`src/rtl/karatsuba_seq16_pkg.sv`:
```
// kara_pkg: shared widths, FSM state encoding and a small helper for the
// sequential 16x16 Karatsuba multiplier.
package kara_pkg;

    localparam int HALF_W = 8;
    localparam int FULL_W = 16;
    localparam int PROD_W = 32;

    typedef enum logic [2:0] {
        IDLE,
        M0,
        M2,
        M1,
        COMB,
        DONE
    } state_t;

    // Magnitude of the difference of two half-width operands.
    function automatic logic [HALF_W-1:0] abs_diff(input logic [HALF_W-1:0] x,
                                                   input logic [HALF_W-1:0] y);
        return (x < y) ? (y - x) : (x - y);
    endfunction

endpackage

```
`src/rtl/karatsuba_seq16_if.sv`:
```
// karatsuba_seq16_if: operand/product handshake bundle.
//   in_valid/in_ready/a/b    : operand side (source -> multiplier)
//   out_valid/out_ready/p    : product side (multiplier -> consumer)
//   op_count                 : delivered-product counter (CNT_W bits)
// master = operand source / product consumer, slave = multiplier.
interface karatsuba_seq16_if #(
    parameter int CNT_W = 16
);
    import kara_pkg::*;

    logic              in_valid;
    logic              in_ready;
    logic [FULL_W-1:0] a;
    logic [FULL_W-1:0] b;
    logic              out_valid;
    logic              out_ready;
    logic [PROD_W-1:0] p;
    logic [CNT_W-1:0]  op_count;

    modport master (
        output in_valid, a, b, out_ready,
        input  in_ready, out_valid, p, op_count
    );

    modport slave (
        input  in_valid, a, b, out_ready,
        output in_ready, out_valid, p, op_count
    );

endinterface

```
`src/rtl/karatsuba.sv`:
```
// karatsuba: 8x8 unsigned combinational multiplier.
//   X, Y : 8-bit operands
//   Z    : 16-bit product X*Y
module karatsuba (
    input  logic [7:0]  X,
    input  logic [7:0]  Y,
    output logic [15:0] Z
);

    assign Z = {8'b0, X} * {8'b0, Y};

endmodule

```
`src/rtl/karatsuba_seq16.sv`:
```
// karatsuba_seq16: sequential 16x16 unsigned multiplier that schedules the
// three subtractive-Karatsuba partial products through one shared 8x8
// multiplier and recombines them into a 32-bit product.
//   clk   : rising-edge clock
//   rst_n : asynchronous active-low reset
//   bus   : operand/product handshake (slave side); bus CNT_W must match CNT_W
module karatsuba_seq16
    import kara_pkg::*;
#(
    parameter int CNT_W = 16
) (
    input  logic                clk,
    input  logic                rst_n,
    karatsuba_seq16_if.slave    bus
);

    state_t state_q, state_d;

    logic [FULL_W-1:0] a_q, b_q;
    logic [FULL_W-1:0] z0_q, z2_q, zd_q;
    logic              neg_q;
    logic [PROD_W-1:0] p_q, p_d;
    logic [CNT_W-1:0]  cnt_q;

    logic [HALF_W-1:0] xl, xh, yl, yh;
    logic [HALF_W-1:0] mul_x, mul_y;
    logic [FULL_W-1:0] mul_z;
    logic [17:0]       zd_ext, mid;
    logic              accept, deliver;

    assign xl = a_q[HALF_W-1:0];
    assign xh = a_q[FULL_W-1:HALF_W];
    assign yl = b_q[HALF_W-1:0];
    assign yh = b_q[FULL_W-1:HALF_W];

    assign accept  = (state_q == IDLE) && bus.in_valid;
    assign deliver = (state_q == DONE) && bus.out_ready;

    karatsuba u_mul (
        .X (mul_x),
        .Y (mul_y),
        .Z (mul_z)
    );

    // Shared multiplier operand mux.
    always_comb begin
        mul_x = '0;
        mul_y = '0;
        case (state_q)
            M0:      begin mul_x = xl; mul_y = yl; end
            M2:      begin mul_x = xh; mul_y = yh; end
            M1:      begin mul_x = abs_diff(xl, xh); mul_y = abs_diff(yl, yh); end
            default: ;
        endcase
    end

    // mid = z0 + z2 - (xl-xh)(yl-yh); always non-negative, so modular
    // 18-bit arithmetic yields the exact value.
    always_comb begin
        zd_ext = {2'b0, zd_q};
        mid    = {2'b0, z0_q} + {2'b0, z2_q} + (neg_q ? zd_ext : (18'd0 - zd_ext));
        p_d    = {z2_q, 16'b0} + {6'b0, mid, 8'b0} + {16'b0, z0_q};
    end

    always_ff @(posedge clk or negedge rst_n) begin
        if (!rst_n) state_q <= IDLE;
        else        state_q <= state_d;
    end

    always_comb begin
        state_d = state_q;
        case (state_q)
            IDLE:    if (accept) state_d = M0;
            M0:      state_d = M2;
            M2:      state_d = M1;
            M1:      state_d = COMB;
            COMB:    state_d = DONE;
            DONE:    if (bus.out_ready) state_d = IDLE;
            default: state_d = IDLE;
        endcase
    end

    always_ff @(posedge clk or negedge rst_n) begin
        if (!rst_n) begin
            a_q   <= '0;
            b_q   <= '0;
            z0_q  <= '0;
            z2_q  <= '0;
            zd_q  <= '0;
            neg_q <= 1'b0;
            p_q   <= '0;
            cnt_q <= '0;
        end else begin
            if (accept) begin
                a_q <= bus.a;
                b_q <= bus.b;
            end
            if (state_q == M0) z0_q <= mul_z;
            if (state_q == M2) z2_q <= mul_z;
            if (state_q == M1) begin
                zd_q  <= mul_z;
                neg_q <= (xl < xh) ^ (yl < yh);
            end
            if (state_q == COMB) p_q <= p_d;
            if (deliver && (cnt_q != '1)) cnt_q <= cnt_q + CNT_W'(1);
        end
    end

    assign bus.in_ready  = (state_q == IDLE);
    assign bus.out_valid = (state_q == DONE);
    assign bus.p         = p_q;
    assign bus.op_count  = cnt_q;

endmodule

```
`src/flat_wrapper.sv`:
```
// flat-port wrapper written by rule: the top's interface ports become plain ports
module karatsuba_seq16_flat import kara_pkg::*;
#(
    parameter int CNT_W = 16
)
  (clk, rst_n, bus_in_valid, bus_a, bus_b, bus_out_ready, bus_in_ready, bus_out_valid, bus_p, bus_op_count);
  karatsuba_seq16_if #(.CNT_W(CNT_W)) bus_i ();
  input  logic clk;
  input  logic rst_n;
  input wire logic [$bits(bus_i.in_valid)-1:0] bus_in_valid;
  input wire logic [$bits(bus_i.a)-1:0] bus_a;
  input wire logic [$bits(bus_i.b)-1:0] bus_b;
  input wire logic [$bits(bus_i.out_ready)-1:0] bus_out_ready;
  output wire logic [$bits(bus_i.in_ready)-1:0] bus_in_ready;
  output wire logic [$bits(bus_i.out_valid)-1:0] bus_out_valid;
  output wire logic [$bits(bus_i.p)-1:0] bus_p;
  output wire logic [$bits(bus_i.op_count)-1:0] bus_op_count;
  assign bus_i.in_valid = bus_in_valid;
  assign bus_i.a = bus_a;
  assign bus_i.b = bus_b;
  assign bus_i.out_ready = bus_out_ready;
  assign bus_in_ready = bus_i.in_ready;
  assign bus_out_valid = bus_i.out_valid;
  assign bus_p = bus_i.p;
  assign bus_op_count = bus_i.op_count;
  karatsuba_seq16 #(.CNT_W(CNT_W)) u_core (.clk(clk), .rst_n(rst_n), .bus(bus_i));
endmodule
```
`config.mk`:
```
export PLATFORM = ihp-sg13g2
export DESIGN_NAME = karatsuba_seq16_flat
export DESIGN_NICKNAME = d
export VERILOG_FILES = /design/src/rtl/karatsuba_seq16_pkg.sv /design/src/rtl/karatsuba_seq16_if.sv /design/src/rtl/karatsuba.sv /design/src/rtl/karatsuba_seq16.sv /design/src/flat_wrapper.sv
export SDC_FILE = /design/constraint.sdc
export NUM_CORES = 1
export LEC_CHECK = 0
export BUFFER_PORTS_ARGS = -buffer_cell sg13g2_buf_2
export CORE_MARGIN = 22
export CORE_UTILIZATION = 45
export CTS_CLUSTER_SIZE = 7
export DETAILED_ROUTE_END_ITERATION = 8
export MAX_ROUTING_LAYER = Metal4
export PLACE_DENSITY = 0.69
export SLEW_MARGIN = 20
export SYNTH_ARGS = -nofsm -noshare
export SYNTH_HDL_FRONTEND = slang
export SYNTH_SLANG_ARGS = --single-unit
```
`constraint.sdc`:
```
create_clock -name clk -period 4.9 [get_ports clk]
set_input_delay 0.245 -clock clk [delete_from_list [all_inputs] [get_ports clk]]
set_output_delay 0.245 -clock clk [all_outputs]
set_load 0.05 [all_outputs]
```
==> results list, run 1 <==
- The number of global-route vias before repair was 12310.
* Final RePlAce weighted congestion: 0.6264
* Final clock skew: 9.511 ps
- Count of buffers from port buffering: 85
- Measured against its own limit, the worst slew margin works out to 77.89%.
* Die boundary height: 277.6 um
- The initial antenna violation count came to 0.
* Failing checks: fanout limit
- Area of combinational cells with multiple inputs: 15450 sq um
- The detail route stage leaves a number of antenna-violating nets equal to 0.
* Total of flip-flops plus latches after synthesis: 132
* Starting DRC count in detailed routing: 820
- After layout, the worst path uses 92.70% of the clock period.
- Pin placement for this block handled 86 I/O pins.
- For this run, the number of Yosys warnings is 1.
* Remaining routing DRC violations: 0
- The tool flagged a number of max-cap violations equal to 0.
- Via count of the routed design: 12820
* Wire length of the first global-routing pass: 78880 um
- Global routing consumed, on the Metal3 layer, 13.59% of the routing resources.
- In the global route stage, Metal2 resource usage came out at 20.75%.
- Global routing usage on Metal4: 0%
* Sort of element at the end of the critical path: register
* Cell with the most instances after synthesis: sg13g2_nand2_1
- Initial standard-cell utilization of the core: 45.65%
- The initialized floorplan defines 61 standard-cell rows.
- Classification of the worst-slack hold path: in -> reg
* Top_reg_cell synth: sg13g2_dfrbpq_1
- Setup violations remaining at the end of the flow were counted as 0.
- The longest clock path from root to sink contains 3 buffers.
* Synth unique cells: 40
* Number of buffers inserted during clock tree synthesis: 49
* TNS Setup: 0 ps
* Horizontal die dimension: 277.6 um
* Share of Yosys cell area claimed by the top area cell type: 26.34%
- Overflow left after global routing: 0
- Maximum number of pins on one net before global-route repair: 17
- Of all cell types, the one taking the most synthesized area is sg13g2_dfrbpq_1.
- Worst-Skew Late Latency: 370 ps
- For the pin with the worst max-slew slack, the measured transition is 554.3 ps.
- Setup repair after global routing left no endpoint under its margin.
- Leading cell types by count after synthesis: sg13g2_nand2_1 (217), sg13g2_o21ai_1 (168), sg13g2_xnor2_1 (155)
* Post-synthesis instance total: 1876
- The number of slew-limit violations in the final report is 0.
* Max frequency: 220.2 MHz
- Data required time at the worst endpoint: 5130 ps
- Reg clk slew, reported paths: 30 ps
- Global-route usage over all layers: 11.63%
- Tapcells: 0
* Post-DR wirelength/cell: 26.24 um
- For this run, the detailed router's first-pass iteration total came to 5.
* WS Path Type: reg -> reg
- The run finished, with violations left.
- Using the TritonRoute via totals, the vias-per-cell ratio works out to 6.696.
- Buffer cell driving the clock tree root: sg13g2_buf_8
- From synthesis to final layout, the design area changed by 3.872%.
* Highest fanout seen on the critical path: 8
* H-tree depth: 5
* Layer with the highest usage after global routing: Metal2
- The floorplan step defined a die boundary enclosing 77060 sq um.
* TritonCTS clock tree: done
* Net count of the mapped netlist: 1912
- In the final layout, the share of cells above drive strength 1 is 9.243%.
- Ranked by total cell area, the synthesized netlist is headed by sg13g2_dfrbpq_1 (26%), sg13g2_xnor2_1 (9.2%), sg13g2_nand2_1 (6.4%), sg13g2_o21ai_1 (6.2%), sg13g2_mux2_1 (5.6%).
- The wire-length estimate of the detail-placed layout is 39870 um.
- The total area inside the core boundary comes to 53790 sq um.
- Count of endpoints failing hold in the final timing report: 0
- The average instance in the mapped netlist occupies 13.09 sq um.
- The number of max-fanout violations in the final report was 1.
- In the final layout, flip-flops and latches occupy 6467 sq um.
- The final layout contains routed wiring with a total length of 50250 um.
- Fin crit period: 4542 ps
- Net total in the final layout: 1949
- The worst setup path is launched from a register.
- Register area share after synthesis: 26.34%
* Worst EP arrival: 4780 ps
* Inserted Diodes: 0
- Netlist area before placement: 24550 sq um
- Clock tree synthesis found a total of 132 sinks.
- Total of fill cells in the finished design: 3280
==> cells by family after synthesis <==
family	synth area share, %
muxes	5.616
xor gates and xnor gates	12.53
AOI/OAI and AO/OA	17.88
buffers and inverters	10.83
and+or+nand+nor	26.81
DFF	26.34
==> flip-flops by register name (all words and copies together), names as in the netlist <==
signal	count
u_core.zd_q	16
u_core.bus.p	32
u_core.z0_q	16
u_core.bus.op_count	16
u_core.state_q	3
u_core.a_q	16
u_core.b_q	16
u_core.z2_q	16
u_core.neg_q	1
==> worst paths after layout <==
path | startpoint | end | slack (ps) | cells past startpoint
setup / recovery | u_core.b_q[2] | u_core.zd_q[13] | 360 | 26
hold / removal | bus_b[9] | u_core.b_q[9] | 60 | 2
setup reg to reg | u_core.b_q[2] | u_core.zd_q[13] | 360 | 26
hold reg to reg | u_core.bus.p[9] | u_core.bus.p[9] | 280 | 2
max in group asynchronous | rst_n | u_core.bus.op_count[13] | 3810 | 5
min in group asynchronous | rst_n | u_core.z0_q[11] | 120 | 1
==> critical path, cell delays in order (launching register included) <==
cell,delay [ps]
sg13g2_dfrbpq_1,190
sg13g2_buf_1,160
sg13g2_nor2b_1,240
sg13g2_o21ai_1,220
sg13g2_a21o_1,230
sg13g2_a221oi_1,210
sg13g2_mux2_1,260
sg13g2_nor2_1,170
sg13g2_buf_1,220
sg13g2_nand2_1,120
sg13g2_xor2_1,130
sg13g2_xnor2_1,130
sg13g2_xor2_1,270
sg13g2_buf_1,130
sg13g2_xor2_1,90
sg13g2_or3_2,220
sg13g2_nand2_2,50
sg13g2_a221oi_1,80
sg13g2_buf_2,110
sg13g2_a22oi_1,90
sg13g2_or4_1,100
sg13g2_nand3_1,230
sg13g2_o21ai_1,290
sg13g2_nor3_1,90
sg13g2_o21ai_1,120
sg13g2_xor2_1,180
sg13g2_o21ai_1,80
==> cells in the final DEF (no fill, tap or decap), types with 5 or more instances in the layout <==
cell,instances
sg13g2_nand3b_1,12
sg13g2_a21oi_2,10
sg13g2_nor4_1,11
sg13g2_buf_1,121
sg13g2_nand2b_1,39
sg13g2_a21oi_1,101
sg13g2_or3_1,9
sg13g2_nor2_1,116
sg13g2_or2_1,40
sg13g2_and3_1,24
sg13g2_a221oi_1,48
sg13g2_o21ai_1,168
sg13g2_buf_16,16
sg13g2_nor4_2,5
sg13g2_and4_1,10
sg13g2_or4_1,11
sg13g2_and2_1,41
sg13g2_inv_1,76
sg13g2_nand3_1,72
sg13g2_buf_8,33
sg13g2_nor2b_1,38
sg13g2_nor3_1,54
sg13g2_nand2_2,10
sg13g2_mux2_1,76
sg13g2_xnor2_1,155
sg13g2_nand4_1,18
sg13g2_nand2_1,217
sg13g2_xor2_1,57
sg13g2_a22oi_1,38
sg13g2_a21o_1,54
sg13g2_dfrbpq_1,132
sg13g2_buf_2,87
==> what timing repair did <==
| item | in CTS | in global routing |
|---|---|---|
| resized for setup | 0 | 2 |
| setup buffers | 0 | 14 |
| hold buffers | 0 | 0 |
| setup endpoints to repair | 0 | 20 |
| hold endpoints to repair | 0 | 0 |
==> area by class of cell <==
cell class / instances / area share, %
clock inverters: 4 / 0.08537
multi-input cells: 1449 / 60.56
inverters: 73 / 1.565
flip-flops and latches: 132 / 25.35
repair buffers: 208 / 6.538
clock buffers: 49 / 5.897
==> metal layers <==
metal	wire [um]	share of wire (%)	vias up
Metal1	-	-	6512
Metal4	2245	4.5	0
Metal5	0	0	-
Metal2	25300	50	5894
Metal3	22710	45	417
==> per-stage QoR <==
stage	std cells	worst slack [ps]	instance area, sq um	util, %	hold WS [ps]
floorplan	1876	1055	24550	-	280.4
global placement	1848	498.9	23860	44.36	272.1
detailed placement	1848	405.1	23860	44.36	275.7
CTS	1901	395.7	25390	47.19	29.22
global route	1915	5.687	25510	47.42	25.49
finish	1915	357.9	25510	47.42	62.43
Power of run 1 is left out: the tool's default activity adds up to more than one toggle a clock period on the data nets, which glitch-free logic cannot reach.
==> inputs of run 2 (changes only) <==
CELL_PAD_IN_SITES_DETAIL_PLACEMENT = 0   (was unset)
CELL_PAD_IN_SITES_GLOBAL_PLACEMENT = 1   (was unset)
PLACE_DENSITY = 0.84   (was 0.69)
==> results list, run 2 (same netlist as run 1, synthesis figures left out) <==
- Status: finished with violations (unchanged)
- Failing checks: fanout limit (unchanged).
* Global Route Metal3 Usage: 13.16% (was 13.59%)
- The number of global-route vias before repair was 12320 (was 12310).
* WS Path Type: reg -> reg (unchanged)
- Wire length of the first global-routing pass: 78520 um (was 78880 um)
- Actual transition at the worst max-transition pin: 475.3 ps (was 554.3 ps)
- Post-DR wirelength/cell: 26.04 um (was 26.24 um)
- Kind of start point of the critical path: register (unchanged)
* Buffer cell driving the clock tree root: sg13g2_buf_8 (unchanged)
* WL final: 49650 um (was 50250 um)
- The worst slack on hold paths came to 64.36 ps (was 62.43 ps).
* Top library cells by usage in the layout, fill and taps aside: sg13g2_nand2_1 (217), sg13g2_o21ai_1 (168), sg13g2_xnor2_1 (155), sg13g2_dfrbpq_1 (132), sg13g2_nor2_1 (116) (was sg13g2_nand2_1 (217), sg13g2_o21ai_1 (168), sg13g2_xnor2_1 (155), sg13g2_dfrbpq_1 (132), sg13g2_buf_1 (121))
- Final Max Tran Viols: 0 (unchanged)
- GR Metal2 Demand/Resource: 20.97% (was 20.75%)
* Reg-to-reg startpoint: u_core.z2_q[1] (was u_core.b_q[2])
- The origin of the worst min-delay path is bus_b[10] (was bus_b[9]).
* Starting DRC count in detailed routing: 673 (was 820)
- The shortest period the worst path allows is 4458 ps (was 4542 ps).
* Count of endpoints failing hold in the final timing report: 0 (unchanged)
- Classification of the worst-slack hold path: in -> reg (unchanged)
- Net total in the final layout: 1941 (was 1949)
- The area growth from synthesis to final layout was 3.606% (was 3.872%).
- The CTS H-tree depth was 5 (unchanged).
* Number of flip-flops under the largest register name: 32 (unchanged)
- Commonest non-fill, non-tap cell in the layout: sg13g2_nand2_1 (unchanged)
* Number of antenna violations at the first check in global routing: 0 (unchanged)
* Layer with the highest usage after global routing: Metal2 (unchanged)
* Placement Rows: 61 (unchanged)
- The number of buffer cells added on primary ports is 85 (unchanged).
- Final clock skew: 14.63 ps (was 9.511 ps)
- Post-route clock period utilization: 90.98% (was 92.70%)
- The post-cts gate resize count came to 0 (unchanged).
- The routability-driven placement congestion ratio is 0.6443 (was 0.6264).
* Number of buffers on the longest clock path: 3 (unchanged)
* DR vias/cell: 6.626 (was 6.696)
- Tapcells: 0 (unchanged)
- The TritonCTS clock tree is done (unchanged).
- Sort of element at the end of the critical path: register (unchanged)
- Reg clk slew, reported paths: 30 ps (about the same)
- Remaining routing DRC violations: 0 (unchanged)
- Number of endpoints failing setup at the final stage: 0 (unchanged)
- Global routing usage on Metal4: 0.2687% (was 0%)
- The number of max-fanout violations in the final report was 1 (unchanged).
* Inserted Diodes: 0 (unchanged)
* TNS Setup: 0 ps (unchanged)
- FF-to-FF End: u_core.bus.p[27] (was u_core.zd_q[13])
- The effective utilization at floorplan came to 45.65% (unchanged).
- Horizontal die dimension: 277.6 um (unchanged)
- Data required time at the worst endpoint: 5150 ps (was 5130 ps)
* Number of clock sinks: 132 (unchanged)
- The upper clock frequency limit came to 224.3 MHz (was 220.2 MHz).
* Number of ports placed on the die boundary: 86 (unchanged)
- Worst EP arrival: 4700 ps (was 4780 ps)
- Maximum number of pins on one net before global-route repair: 17 (unchanged)
- Max Cap Violations: 0 (unchanged)
* Remaining max-slew budget at the tightest pin: 81.04% (was 77.89%)
* Via count of the routed design: 12640 (was 12820)
- First-pass detailed-route iteration total: 5 (unchanged)
- Highest fanout seen on the critical path: 7 (was 8)
* Fraction of final layout cells sized beyond drive strength 1: 9.282% (was 9.243%)
- Number of buffers inserted during clock tree synthesis: 49 (unchanged)
- Die boundary height: 277.6 um (unchanged)
- DPL Wire Length: 39920 um (was 39870 um)
* Worst setup slack for register-to-register paths: 440 ps (was 360 ps)
- Origin of the worst setup path: u_core.z2_q[1] (was u_core.b_q[2])
* Worst-case reg-to-reg path depth: 24 (was 26)
- The core outline area came to 53790 sq um (unchanged).
* Critical path endpoint: u_core.bus.p[27] (was u_core.zd_q[13])
* Global-route usage over all layers: 11.61% (was 11.63%)
- RSZ-0062 raised after global routing: false (unchanged).
- Worst-Skew Late Latency: 380 ps (was 370 ps)
* Overflow left after global routing: 0 (unchanged)
- Area of the die: 77060 sq um (unchanged)
- The antenna violation net count after detailed routing is 0 (unchanged).
run 2: cell types whose count changed in the layout (fill, tap and decap cells not counted):
cell | before | now
sg13g2_buf_1 | 121 | 111
sg13g2_a21oi_1 | 101 | 102
sg13g2_a21oi_2 | 10 | 9
sg13g2_buf_2 | 87 | 88
sg13g2_buf_4 | 0 | 1
sg13g2_nor4_1 | 11 | 12
sg13g2_nor4_2 | 5 | 4
run 2: area by class of cell:
cell class,instances,area [sq um]
sequential,132,6467
clock buffer,49,1504
inverter,73,399.2
fill,3302,28350
clock inverter,4,21.77
multi-input combinational,1449,15430
timing repair buffer,200,1618
run 2: routing by layer:
layer	wire [um]	up-vias	part of all wire, %
Metal5	0	-	0
Metal4	1928	0	3.9
Metal3	21940	355	44
Metal2	25790	5796	52
Metal1	-	6484	-
run 2: worst min path at each step:
stage	endpoint	slack, ps	cells past startpoint
4_1_cts	u_core.a_q[5]	20	2
3_3_place_gp	u_core.bus.p[13]	270	2
3_5_place_dp	u_core.bus.p[13]	270	2
2_1_floorplan	u_core.zd_q[13]	280	2
5_1_grt	u_core.b_q[2]	10	2
6_report	u_core.b_q[10]	60	2
run 2: metrics by stage:
step,utilization [%],std cells,instance area [sq um],worst slack [ps]
after floorplan,-,1876,24550,1055
after global placement,44.31,1844,23840,507.9
after detailed placement,44.31,1844,23840,383.6
after CTS,47.15,1897,25360,343.5
after global routing,47.29,1907,25440,30.55
final,47.29,1907,25440,441.9
run 2: worst max-delay path, stage by stage (launching register included):
cell	delay [ps]
sg13g2_dfrbpq_1	280
sg13g2_a22oi_1	180
sg13g2_o21ai_1	310
sg13g2_and3_1	190
sg13g2_a221oi_1	190
sg13g2_buf_2	160
sg13g2_a21o_1	120
sg13g2_and3_1	80
sg13g2_a221oi_1	310
sg13g2_nand2b_1	150
sg13g2_a21oi_1	40
sg13g2_nor4_1	370
sg13g2_xor2_1	300
sg13g2_a221oi_1	150
sg13g2_nand3b_1	70
sg13g2_nand4_1	180
sg13g2_a221oi_1	210
sg13g2_o21ai_1	110
sg13g2_a21oi_1	180
sg13g2_o21ai_1	160
sg13g2_o21ai_1	150
sg13g2_and2_1	160
sg13g2_nand2_1	80
sg13g2_xor2_1	110
sg13g2_o21ai_1	100
run 2: repair_timing:
item                                    in CTS  in global routing
endpoints found under the setup margin       0                 12
setup buffers                                0                 10
hold buffers                                 0                  0
Power of run 2 is left out for the same reason.
==> inputs of run 3 (changes only) <==
CELL_PAD_IN_SITES_DETAIL_PLACEMENT = 2   (was 0)
CELL_PAD_IN_SITES_GLOBAL_PLACEMENT = 2   (was 1)
CORE_UTILIZATION = 43   (was 45)
PLACE_DENSITY = 0.95   (was 0.84)
clock period = 5.7 ns   (was 4.9 ns; I/O delays follow)
==> results list, run 3 (same netlist as run 1, synthesis figures left out) <==
- The antenna violation net count after detailed routing came to 0 (unchanged).
- The sort of element at the end of the critical path is a register (unchanged).
* Number of endpoints failing setup at the final stage: 0 (unchanged)
- The post-cts gate resize count came to 0 (unchanged).
* Worst-case reg-to-reg path depth: 26 (was 24)
* Number of clock sinks: 132 (unchanged)
- The final core area utilization was 44.59% (was 47.29%).
* Commonest non-fill, non-tap cell in the layout: sg13g2_nand2_1 (unchanged)
- Global-route usage over all layers: 15.68% (was 11.61%)
* Number of max-fanout violations in the final report: 1 (unchanged)
* Fin crit period: 5182 ps (was 4458 ps)
- The share of cells above drive strength 1 was 9.134% (was 9.282%).
- The half-perimeter wire length after detailed placement is 49490 um (was 39920 um).
- The TritonCTS clock tree was done (unchanged).
* Buffer cell driving the clock tree root: sg13g2_buf_8 (unchanged)
* Placement Rows: 63 (was 61)
- Top library cells by usage in the layout, fill and taps aside: sg13g2_nand2_1 (217), sg13g2_o21ai_1 (168), sg13g2_xnor2_1 (155), sg13g2_dfrbpq_1 (132), sg13g2_nor2_1 (116) (unchanged)
- # placed instances: 1841 (was 1844)
* Number of flip-flops under the largest register name: 32 (unchanged)
* Maximum number of pins on one net before global-route repair: 17 (unchanged)
- # Post-CTS Setup Buffers: 0 (unchanged)
* Max frequency: 193.0 MHz (was 224.3 MHz)
- Data required time at the worst endpoint: 5940 ps (was 5150 ps)
* Kind of start point of the critical path: register (unchanged)
- The arrival time of the worst setup path came to 5420 ps (was 4700 ps).
- The maximum clock path buffer count is 3 (unchanged).
* Die boundary height: 283.0 um (was 277.6 um)
- The worst-margin pin slew was 593.0 ps (was 475.3 ps).
- The effective utilization at floorplan was 43.22% (was 45.65%).
* WS Path Type: reg -> reg (unchanged)
* Number of hold-repair buffers added at the cts stage: 0 (unchanged)
* Remaining routing DRC violations: 0 (unchanged)
- The worst slew margin relative to its limit was 76.35% (was 81.04%).
- RSZ-0062 raised after global routing: false (unchanged)
- Tapcells: 0 (unchanged)
- First-pass detailed-route iteration total: 5 (unchanged)
- Final clock skew: 18.84 ps (was 14.63 ps)
- Classification of the worst-slack hold path: in -> reg (unchanged)
- TNS Setup: 0 ps (unchanged)
- Max Cap Violations: 0 (unchanged)
- The area growth from synthesis to final layout is 3.170% (was 3.606%).
* H-tree depth: 5 (unchanged)
- Count of endpoints failing hold in the final timing report: 0 (unchanged)
* Status: finished with violations (unchanged)
- The number of standard cells in the final layout excluding fillers was 1894 (was 1907).
- The clock latency of the later-clocked register in the worst-skew pair came to 390 ps (was 380 ps).
- WL final: 70210 um (was 49650 um)
- Placeable core region: 56810 sq um (was 53790 sq um)
- Starting DRC count in detailed routing: 1104 (was 673)
* Reg clk slew, reported paths: 30 ps (about the same)
- Post-route clock period utilization: 90.91% (was 90.98%)
* DR vias/cell: 7.526 (was 6.626)
* Number of antenna violations at the first check in global routing: 0 (unchanged)
- The die width is 283.0 um (was 277.6 um).
- Failing checks: fanout limit (unchanged)
- The number of cells on the worst hold path was 2 (unchanged).
- Number of ports placed on the die boundary: 86 (unchanged)
* Inserted Diodes: 0 (unchanged)
- The number of vias in the routed layout is 14250 (was 12640).
- The number of slew-limit violations in the final report came to 0 (unchanged).
- Area of the die: 80070 sq um (was 77060 sq um)
- The total global routing overflow was 0 (unchanged).
- Final RePlAce weighted congestion: 0.6358 (was 0.6443)
- Net total in the final layout: 1928 (was 1941)
- Number of global-route vias before repair: 14410 (was 12320)
- The maximum fanout count along the critical path is 8 (was 7).
* Post-DR wirelength/cell: 37.07 um (was 26.04 um)
- The wire length of the first global-routing pass was 108100 um (was 78520 um).
- The CTS buffer count was 49 (unchanged).
- Count of buffers from port buffering: 85 (unchanged)
[run 3: cell count changes in the layout (fill, tap and decap cells not counted), sizes merged]
cell	previous run	this run
buf	249	236
[run 3: worst paths after layout]
| path | from | slack [ps] | to |
|---|---|---|---|
| max reg2reg | u_core.a_q[4] | 520 | u_core.z2_q[13] |
| min | bus_b[5] | 90 | u_core.b_q[5] |
| max | u_core.a_q[4] | 520 | u_core.z2_q[13] |
| max in group asynchronous | rst_n | 4110 | u_core.b_q[1] |
| min in group asynchronous | rst_n | 190 | u_core.bus.p[8] |
| min reg2reg | u_core.bus.p[20] | 280 | u_core.bus.p[20] |
[run 3: layout make-up]
class,instances,area (sq um)
clock buffer,49,1504
clock inverter,4,21.77
fill,3860,31480
inverter,73,399.2
multi-input combinational,1449,15430
sequential,132,6467
timing repair buffer,187,1511
[run 3: routing by layer]
layer / track usage, % / vias up / wire length, um
Metal2: 30.86 / 7144 / 38520
Metal5: - / - / 0
Metal4: 0.8253 / 0 / 4509
Metal1: - / 6464 / -
Metal3: 15.42 / 646 / 27180
[run 3: critical path, cell delays in order, from the launching register on]
cell and delay, ps:
sg13g2_dfrbpq_1 210, sg13g2_buf_1 180, sg13g2_xor2_1 320, sg13g2_nor4_2 150, sg13g2_o21ai_1 110, sg13g2_or2_1 230
sg13g2_a221oi_1 140, sg13g2_nor4_2 270, sg13g2_nand2_2 100, sg13g2_buf_1 170, sg13g2_buf_1 190, sg13g2_mux2_1 160
sg13g2_a21o_1 130, sg13g2_a221oi_1 280, sg13g2_xor2_1 310, sg13g2_xnor2_1 150, sg13g2_o21ai_1 290, sg13g2_and2_1 200
sg13g2_nand2_1 120, sg13g2_a22oi_1 150, sg13g2_or4_1 130, sg13g2_nand3_1 240, sg13g2_o21ai_1 320, sg13g2_nor3_1 80
sg13g2_o21ai_1 120, sg13g2_xor2_1 190, sg13g2_o21ai_1 100
[run 3: through the flow]
step	worst slack [ps]	hold slack (ps)	area (sq um)
after floorplan	1855	280.4	24550
after global placement	1303	270.0	23810
after detailed placement	906.7	275.1	23810
after CTS	607.6	45.37	25330
after global routing	137.7	36.99	25330
final	517.9	89.32	25330
Power of run 3 is left out for the same reason.
